### src/rtl/bfp_pkg.sv
// bfp_pkg -- shared definitions for the block-floating-point scaler.
//   state_t     : scaler FSM states (IDLE / RUN / DRAIN)
//   GUARD_BITS  : headroom kept above the largest sample (target width = DW - GUARD_BITS)
//   calc_shift  : converts a measured max bit width into a right-shift amount
package bfp_pkg;

  typedef enum logic [1:0] {
    IDLE  = 2'd0,
    RUN   = 2'd1,
    DRAIN = 2'd2
  } state_t;

  localparam int GUARD_BITS = 1;

  // Target width TGT = dw - GUARD_BITS. Anything wider than TGT is shifted
  // down to TGT bits; the shift never exceeds dw-1 (which leaves only the sign).
  function automatic int calc_shift(input int max_bw, input int dw);
    int tgt;
    int diff;
    tgt = dw - GUARD_BITS;
    if (max_bw > tgt) begin
      diff = max_bw - tgt;
      return (diff > dw - 1) ? dw - 1 : diff;
    end
    return 0;
  endfunction

endpackage

### src/rtl/bfp_round_shift.sv
// bfp_round_shift -- arithmetic right shift of one signed sample component.
// Build option: BFP_ROUND_EN defined -> round-half-up (adds 2**(shift-1) first);
//               undefined            -> plain truncation toward -inf, no adder.
// Ports:
//   din   in  DW  signed input component
//   shift in  SW  shift amount (caller guarantees shift <= DW-1)
//   dout  out DW  shifted component
module bfp_round_shift #(
  parameter int DW = 16,
  parameter int SW = 5
) (
  input  logic [DW-1:0] din,
  input  logic [SW-1:0] shift,
  output logic [DW-1:0] dout
);

  // One extra bit so the rounding bias cannot overflow (32767 + 2**14 fits).
  logic signed [DW:0] ext;
  logic signed [DW:0] biased;
  logic signed [DW:0] shifted;

  assign ext = $signed({din[DW-1], din});

`ifdef BFP_ROUND_EN
  logic signed [DW:0] half;

  always_comb begin
    half = '0;
    if (shift != '0) begin
      half = $signed((DW+1)'(1) << (shift - SW'(1)));
    end
  end

  assign biased = ext + half;
`else
  assign biased = ext;
`endif

  assign shifted = biased >>> shift;

  // With shift >= 1 whenever a bias is added, the result always fits DW bits.
  assign dout = shifted[DW-1:0];

endmodule

### src/rtl/bfp_scaler.sv
// bfp_scaler -- consumer side of BFP width tracking. Latches the previous
// stage's max bit width at stage_start, turns it into a shift, applies the
// shift to every complex sample of the stage and accumulates the block exponent.
// Build option: BFP_ROUND_EN (round-half-up instead of truncation).
// Ports:
//   clk, rst             clock, synchronous active-high reset
//   stage_start, max_bw  start a stage of 2**FFT_N samples with this width
//   bw_clr               1-cycle clear pulse to the max-width tracker
//   exp_clr              clear the exponent accumulator (new frame)
//   in_valid/in_ready, in_re/in_im      sample input handshake
//   out_valid/out_ready, out_re/out_im  scaled sample output handshake
//   shift_amt, exp_acc   shift in force, accumulated block exponent
//   stage_done           1-cycle pulse once a stage has fully left the pipeline
//   err                  sticky: stage_start seen outside IDLE
module bfp_scaler
  import bfp_pkg::*;
#(
  parameter int FFT_DW    = 16,
  parameter int FFT_BFPDW = 5,
  parameter int FFT_N     = 10,
  parameter int EXP_W     = 6
) (
  input  logic                 clk,
  input  logic                 rst,
  input  logic                 stage_start,
  input  logic [FFT_BFPDW-1:0] max_bw,
  output logic                 bw_clr,
  input  logic                 exp_clr,
  input  logic                 in_valid,
  output logic                 in_ready,
  input  logic [FFT_DW-1:0]    in_re,
  input  logic [FFT_DW-1:0]    in_im,
  output logic                 out_valid,
  input  logic                 out_ready,
  output logic [FFT_DW-1:0]    out_re,
  output logic [FFT_DW-1:0]    out_im,
  output logic [FFT_BFPDW-1:0] shift_amt,
  output logic [EXP_W-1:0]     exp_acc,
  output logic                 stage_done,
  output logic                 err
);

  localparam logic [FFT_N-1:0] CNT_LAST = '1;
  localparam logic [EXP_W:0]   EXP_MAX  = {1'b0, {EXP_W{1'b1}}};

  state_t state_reg, state_next;
  logic [FFT_N-1:0] cnt_reg, cnt_next;
  logic [FFT_BFPDW-1:0] shift_reg, shift_new;
  logic [EXP_W-1:0] exp_reg, exp_base;
  logic [EXP_W:0] exp_sum;
  logic err_reg;

  // Two-stage pipeline; index 0 = re, 1 = im.
  logic v1_reg, v2_reg;
  logic [1:0][FFT_DW-1:0] din, d1_reg, d2_reg, sh;
  logic adv1, adv2, accept, start_ok;

  // A stage may load when it is empty or its content moves on this cycle.
  assign adv2   = !v2_reg || out_ready;
  assign adv1   = !v1_reg || adv2;
  assign accept = in_valid && in_ready;
  assign din    = {in_im, in_re};

  genvar gi;
  generate
    for (gi = 0; gi < 2; gi++) begin : g_comp
      bfp_round_shift #(
        .DW(FFT_DW),
        .SW(FFT_BFPDW)
      ) u_shift (
        .din  (d1_reg[gi]),
        .shift(shift_reg),
        .dout (sh[gi])
      );
    end
  endgenerate

  assign shift_new = FFT_BFPDW'(calc_shift(int'(max_bw), FFT_DW));
  assign start_ok  = stage_start && (state_reg == IDLE);
  assign exp_base  = exp_clr ? '0 : exp_reg;
  assign exp_sum   = {1'b0, exp_base} + (EXP_W+1)'(shift_new);

  always_comb begin
    state_next = state_reg;
    cnt_next   = cnt_reg;
    bw_clr     = 1'b0;
    stage_done = 1'b0;
    in_ready   = 1'b0;
    case (state_reg)
      IDLE: begin
        if (stage_start) begin
          bw_clr     = 1'b1;
          state_next = RUN;
        end
      end
      RUN: begin
        in_ready = adv1;
        if (in_valid && adv1) begin
          if (cnt_reg == CNT_LAST) begin
            state_next = DRAIN;
          end else begin
            cnt_next = cnt_reg + 1'b1;
          end
        end
      end
      DRAIN: begin
        if (!v1_reg && !v2_reg) begin
          stage_done = 1'b1;
          cnt_next   = '0;
          state_next = IDLE;
        end
      end
      default: state_next = IDLE;
    endcase
  end

  always_ff @(posedge clk) begin
    if (rst) begin
      state_reg <= IDLE;
      cnt_reg   <= '0;
      shift_reg <= '0;
      exp_reg   <= '0;
      err_reg   <= 1'b0;
      v1_reg    <= 1'b0;
      v2_reg    <= 1'b0;
      d1_reg    <= '0;
      d2_reg    <= '0;
    end else begin
      state_reg <= state_next;
      cnt_reg   <= cnt_next;

      if (start_ok) begin
        shift_reg <= shift_new;
        exp_reg   <= (exp_sum > EXP_MAX) ? EXP_MAX[EXP_W-1:0] : exp_sum[EXP_W-1:0];
      end else if (exp_clr) begin
        exp_reg <= '0;
      end

      if (stage_start && state_reg != IDLE) begin
        err_reg <= 1'b1;
      end

      if (adv1) begin
        v1_reg <= accept;
        if (accept) begin
          d1_reg <= din;
        end
      end
      if (adv2) begin
        v2_reg <= v1_reg;
        if (v1_reg) begin
          d2_reg <= sh;
        end
      end
    end
  end

  assign out_valid = v2_reg;
  assign out_re    = d2_reg[0];
  assign out_im    = d2_reg[1];
  assign shift_amt = shift_reg;
  assign exp_acc   = exp_reg;
  assign err       = err_reg;

endmodule
### config.mk
export PLATFORM = asap7
export DESIGN_NAME = bfp_scaler
export DESIGN_NICKNAME = d
export VERILOG_FILES = /design/src/rtl/bfp_pkg.sv /design/src/rtl/bfp_round_shift.sv /design/src/rtl/bfp_scaler.sv
export SDC_FILE = /design/constraint.sdc
export NUM_CORES = 1
export LEC_CHECK = 0
export ABC_AREA = 1
export BUFFER_PORTS_ARGS = -buffer_cell BUFx2_ASAP7_75t_R
export CORE_ASPECT_RATIO = 0.8
export CORE_MARGIN = 1
export CORE_UTILIZATION = 53
export CORNER = BC
export DETAILED_ROUTE_END_ITERATION = 12
export GPL_TIMING_DRIVEN = 1
export MAX_ROUTING_LAYER = M5
export PLACE_DENSITY = 0.79
export SLEW_MARGIN = 5
export SYNTH_ARGS = -nofsm -noshare
export SYNTH_HDL_FRONTEND = slang
export SYNTH_SLANG_ARGS = --single-unit
### constraint.sdc
# times in ps, capacitances in fF
create_clock -name clk -period 230 [get_ports clk]
set_clock_uncertainty 15 [all_clocks]
set_input_delay 46 -clock clk [delete_from_list [all_inputs] [get_ports clk]]
set_output_delay 46 -clock clk [all_outputs]
set_load 0.5 [all_outputs]
==> results of run 1 <==
==> cell type report <==
cell class / instances / area [µm²]
Fill cell: 807 / 52.6
Multi-Input combinational cell: 455 / 47.9
Sequential cell: 89 / 26.0
Timing Repair Buffer: 169 / 13.8
Inverter: 106 / 4.94
Tap cell: 80 / 2.33
Clock buffer: 14 / 2.06
Clock inverter: 2 / 0.146
Tie cell: 1 / 0.0437
==> final timing paths <==
| check | start | to |
|---|---|---|
| worst max-delay path | state_reg[1]$_SDFFE_PP0P_ | in_ready |
| worst min-delay path | in_im[7] | d1_reg[23]$_SDFFE_PP0P_ |
| worst max register to register | cnt_reg[1]$_SDFFE_PP0P_ | cnt_reg[8]$_SDFFE_PP0P_ |
| worst min register to register | d1_reg[8]$_SDFFE_PP0P_ | d1_reg[8]$_SDFFE_PP0P_ |
==> synthesized netlist by cell type <==
| cell type | number |
|---|---|
| AOI22x1 | 3 |
| FAx1 | 1 |
| AO21x1 | 93 |
| NAND2x1 | 49 |
| OAI21x1 | 31 |
| BUFx2 | 33 |
| INVx4 | 2 |
| OR2x2 | 5 |
| INVx2 | 6 |
| NAND2x2 | 5 |
| BUFx6f | 3 |
| OR2x6 | 1 |
| NOR3x2 | 1 |
| INVx1 | 95 |
| BUFx3 | 9 |
| NOR2x2 | 8 |
| OA21x2 | 66 |
| NOR3x1 | 1 |
| AO221x1 | 3 |
| DFFHQNx1 | 89 |
| NOR2x1 | 61 |
| AOI21x1 | 59 |
| INVx3 | 3 |
| NAND3x1 | 5 |
| AND3x1 | 6 |
| OAI22x1 | 2 |
| OA211x2 | 10 |
| AND2x2 | 26 |
| TIELOx1 | 1 |
| AOI221x1 | 12 |
| AO22x1 | 1 |
| XOR2x2 | 5 |
| NAND3x2 | 1 |
==> metrics by stage <==
stage	worst slack (ps)	setup TNS (ps)	hold WS, ps
finish	4.91	0	5.53
global route	-4.26	-7.39	3.07
CTS	-4.81	-7.34	3.27
detailed placement	-10.4	-26.8	24.6
global placement	-3.86	-7.85	24.0
floorplan	2.47	0	21.0
==> power groups by stage <==
stage | logic (µW) | clock network [µW] | registers [µW]
after global placement | 1120 | 0 | 867
after floorplan | 968 | 0 | 852
after global routing | 1240 | 462 | 852
after CTS | 1170 | 445 | 844
after detailed placement | 1130 | 0 | 869
final | 1190 | 442 | 847
==> kinds of logic (layout without fill, tap and decap cells) <==
| logic type | Yosys count | after routing | synth area share |
|---|---|---|---|
| buf+inv | 151 | 291 | 0.104 |
| simple gates | 169 | 169 | 0.200 |
| xor+xnor | 5 | 5 | 0.00974 |
| fa+ha+maj | 1 | 1 | 0.00248 |
| compound gates | 280 | 280 | 0.368 |
| flops | 89 | 89 | 0.315 |
| other cells | 1 | 1 | 0.000532 |
==> placed cells by master (no fill, tap or decap), types with 2 or more instances in the layout <==
cell type | synthesis | routed
OA21x2 | 66 | 66
AOI21x1 | 59 | 59
OAI21x1 | 31 | 31
AND3x1 | 6 | 4
DFFHQNx1 | 89 | 83
BUFx2 | 33 | 119
INVx4 | 2 | 2
INVx2 | 6 | 5
AND2x2 | 26 | 26
NAND3x1 | 5 | 5
OAI22x1 | 2 | 2
NOR2x2 | 8 | 8
AOI221x1 | 12 | 12
BUFx12 | 0 | 2
DFFHQNx2 | 0 | 6
XOR2x2 | 5 | 5
INVx1 | 95 | 94
NAND2x1 | 49 | 49
NOR2x1 | 61 | 61
OR2x2 | 5 | 5
NAND2x2 | 5 | 5
BUFx4 | 0 | 9
BUFx3 | 9 | 37
BUFx6f | 3 | 13
AO221x1 | 3 | 3
AO21x1 | 93 | 93
AOI22x1 | 3 | 3
BUFx4f | 0 | 2
INVx3 | 3 | 7
OA211x2 | 10 | 10
==> worst register-to-register path, stage by stage, from the launching register on <==
cell	delay (ps)
DFFHQNx2	51
NOR3x2	20
NAND3x2	21
NOR3x1	15
NAND3x1	16
OAI21x1	16
AOI21x1	16
BUFx6f	22
NAND2x2	9
AOI21x1	8
==> layer usage <==
layer | global-route usage | share of wire | vias to the layer above
M7 | - | 0 | -
M6 | - | 0 | 0
M5 | 0.0203 | 0.022 | 0
M4 | 0.0343 | 0.093 | 52
M3 | 0.180 | 0.46 | 304
M1 | - | - | 2544
M2 | 0.258 | 0.42 | 3309
==> what timing repair did <==
action                                  in CTS  in global routing
pin swaps                                    1                  4
setup buffers                                3                  9
gates resized for setup                      9                  7
hold endpoints to repair                    32                  0
hold buffers                                32                  0
endpoints found under the setup margin       4                 14
==> reports/results.ini, run 1 <==
[logic_synthesis]
yosys.cell_types.count=33
yosys_warnings=1
ys_ff_latch=89
synth_nets=740
synth_top_area_cell=DFFHQNx1
synth_cells=696
yosysSeqAreaShare=0.315
netlist_area_um2=82.3
syn_area_per_cell_um2=0.118
netlist.area_leader.share=0.315
synth_area_leaders=DFFHQNx1 (32%), AO21x1 (9.9%), AOI21x1 (8.4%), OA21x2 (8.2%), NOR2x1 (6.5%)

[clock_network]
numCtsBuffers=9
h-tree-depth=3
clkSinkCount=89
cts_buffer_depth=2
clk_transition_reported_paths_ps=21
clkLatencyLatePin_ps=50
clockRootBuffer=BUFx4
cts_tree=built

[critical_path]
worstPathArrival_ps=164
cpMaxStageDelayCell=DFFHQNx2
max_stage_delay_ps=54
critPathMaxFanout=4
cp.required_ps=169
ff2ff_setup_slack_ps=10
critPathBufInv=3
start_kind=register
rr_worst_depth=9
path_depth=5
crit_path_end_kind=primary output
crit_type=register to primary output
critical_path.top_delay_family=flip-flops
worstPathCellList=INVx3, NOR2x2, INVx2, NOR2x1, BUFx3

[pwr]
vdd_drop_max_mv=11.0
p_leak_uw=0.0642
clockPowerShare=0.179
switching_share=0.380
internal-power_uw=1530
p_comb_frac=0.479
pwr-share-seq=0.342
p_switching_uw=941
power.total_uw=2480
power_density_mw_per_mm2=25500

[detailed_routing]
wl_m3_um=782
via_per_inst=6.78
drtIter0Drc=180
drc=0
postRouteAntennaNets=0
dr_total_vias=6209
wl_m4_um=157
route.final.wire_length_um=1700
wl_per_cell_um=1.85
m2_length_um=717
drt_pre_antenna_iters=4

[die]
start_util=0.549
dieArea_um2=209
num_io_pins=91
die_w_um=15.9
core-area_um2=150
std_cell_rows=40
die_y_um=13.1

[final_layout]
largest_register_ffs=32
final_cells=916
drive_gt1_frac=0.398
final_area_um2=97.3
fin_util=0.649
final_nets=875
area_growth_pct=18.2
n_antenna_cell=0

[run]
max_cap_violations=0

[hold_path]
whs_path_depth=3
hp-class=input port to register

[timing]
hold_viol_final=0
min_period_over_period=0.979
slew_viol_final=0
rsz0062_at_grt=true
post-route-min-period_ps=225
relSlewSlack=0.670
setup_viol=0
worst_pin_slew_ps=106
fmax_mhz=4440

[global_route]
grt_max_degree=45
grt_pass1_wl_um=2750
grt_overflow=0
grt_pass1_vias=5668
track_usage=0.130

[placed_design]
placedInstanceArea_um2=91.3
portBuffers=89
place_hpwl_um=1300
placed_cells=856
place_congestion=0.620

[outcome]
status=completed

Note: power is estimated with default switching activity, not from simulation.
==> run 2: changes to the inputs <==
CORE_UTILIZATION = 58   (was 53)
PLACE_DENSITY = 0.82   (was 0.79)
clock period = 213 ps   (was 230 ps; I/O delays follow)
==> reports/results.ini, run 2 (same netlist as run 1, synthesis figures left out) <==
[timing]
relSlewSlack=0.686
setup_viol=5
whs_ps=2.04
hold_viol_final=0
layout_setup_ws_ps=-3.58
fmax_mhz=4620
worst_pin_slew_ps=101
min_period_over_period=1.02
post-route-min-period_ps=217
finalSetupTns_ps=-11.8
slew_viol_final=0
rsz0062_at_grt=true

[clock_network]
cts_buffer_depth=2
clockRootBuffer=BUFx4
clkSinkCount=89
h-tree-depth=3
clkLatencyLatePin_ps=49
clk_transition_reported_paths_ps=20
cts_tree=built
numCtsBuffers=9

[detailed_routing]
maxUsedRoutingLayer=M5
wl_per_cell_um=1.82
via_per_inst=6.82
route.final.wire_length_um=1730
drt_pre_antenna_iters=4
postRouteAntennaNets=0
drc=0
drtIter0Drc=125
wl_m4_um=177
wl_m3_um=793
dr_total_vias=6489
m2_length_um=729

[critical_path]
worstPathArrival_ps=159
start_kind=register
cp.required_ps=155
critPathMaxFanout=2
cpMaxStageDelayCell=DFFHQNx2
worstPathCellList=BUFx6f, INVx5, NOR2x2, INVx2, NOR2x1, BUFx3
max_stage_delay_ps=48
crit_path_end_kind=primary output
crit_type=register to primary output

[run]
max_cap_violations=0

[final_layout]
final_cells=952
final_nets=914
fillers=674
fin_util=0.732
ff_latch_area_um2=26.0
drive_gt1_frac=0.431
n_antenna_cell=0
multiInputGateArea_um2=48.4
largest_register_ffs=32
area_growth_pct=24.4
final_area_um2=102
final_cell_mix=BUFx2 (120), INVx1 (93), AO21x1 (89)
layout_commonest_cell=BUFx2

[die]
start_util=0.588
die_w_um=15.3
std_cell_rows=39
num_io_pins=91
dieArea_um2=194
core-area_um2=140
die_y_um=12.7

[pwr]
p_switching_uw=1050
p_leak_uw=0.0711
power_density_mw_per_mm2=28300
internal-power_uw=1840
vdd_drop_max_mv=10.1
pwr-share-seq=0.311
clockPowerShare=0.189
switching_share=0.364
p_comb_frac=0.499

[placed_design]
place_hpwl_um=1290
portBuffers=89
placed_cells=881
placedInstanceArea_um2=93.9
place_congestion=0.624

[global_route]
track_usage=0.142
grt_overflow=0
grt_pass1_vias=5811
grt_pass1_wl_um=2780
grt_max_degree=44

[outcome]
status=complete, but fails checks
violations=negative setup slack

[hold_path]
hp-class=input port to register

run 2: changes by cell type in the layout (fill, tap and decap cells not counted), sizes merged:
cell  change
BUF      +39
INV       -1
run 2: repair_timing:
action / 4_1_cts / 5_1_grt
cloned: 0 / 1
endpoints found under the setup margin: 8 / 26
hold buffers: 32 / 0
setup buffers: 10 / 15
resized for setup: 19 / 17
hold endpoints to repair: 32 / 0
pin swaps: 3 / 10
run 2: through the flow:
stage	total power, µW	setup slack [ps]
final	2900	-3.58
after global routing	2980	-11.0
after CTS	2840	-4.46
after detailed placement	2220	-21.1
after global placement	2200	-16.3
after floorplan	1970	-11.2
run 2: worst paths after layout:
check | depth (start not counted) | startpoint | slack (ps) | to
min | 3 | out_ready | 2 | out_valid$_SDFFE_PP0P_
min reg2reg | 1 | d1_reg[8]$_SDFFE_PP0P_ | 25 | d1_reg[8]$_SDFFE_PP0P_
max reg2reg | 10 | shift_amt[0]$_SDFFE_PP0P_ | -2 | out_re[0]$_SDFFE_PP0P_
max | 6 | state_reg[1]$_SDFFE_PP0P_ | -4 | in_ready
run 2: final cells by class:
| class | count | area share |
|---|---|---|
| Clock buffer | 14 | 0.0248 |
| Multi-Input combinational cell | 455 | 0.473 |
| Tap cell | 78 | 0.0222 |
| Tie cell | 1 | 0.000427 |
| Clock inverter | 1 | 0.000712 |
| Inverter | 106 | 0.0493 |
| Sequential cell | 89 | 0.254 |
| Timing Repair Buffer | 208 | 0.176 |
run 2: worst max-delay path, delay by kind of cell, from the launching register on:
family / cells / cell delay, ps
buffers and inverters: 4 / 45
flip-flops: 1 / 48
AND/OR/NAND/NOR: 2 / 17
run 2: power by group through the flow:
stage / Sequential (µW) / Combinational, µW / Clock [µW]
global route: 907 / 1500 / 568
detailed placement: 931 / 1290 / 0
finish: 902 / 1450 / 549
global placement: 929 / 1270 / 0
CTS: 903 / 1380 / 551
floorplan: 922 / 1050 / 0
run 2: routing by layer:
metal / vias to the layer above / track usage
M1: 2622 / -
M2: 3446 / 0.288
M3: 382 / 0.198
M4: 39 / 0.0304
M5: 0 / 0.0201
M6: 0 / -
M7: - / -
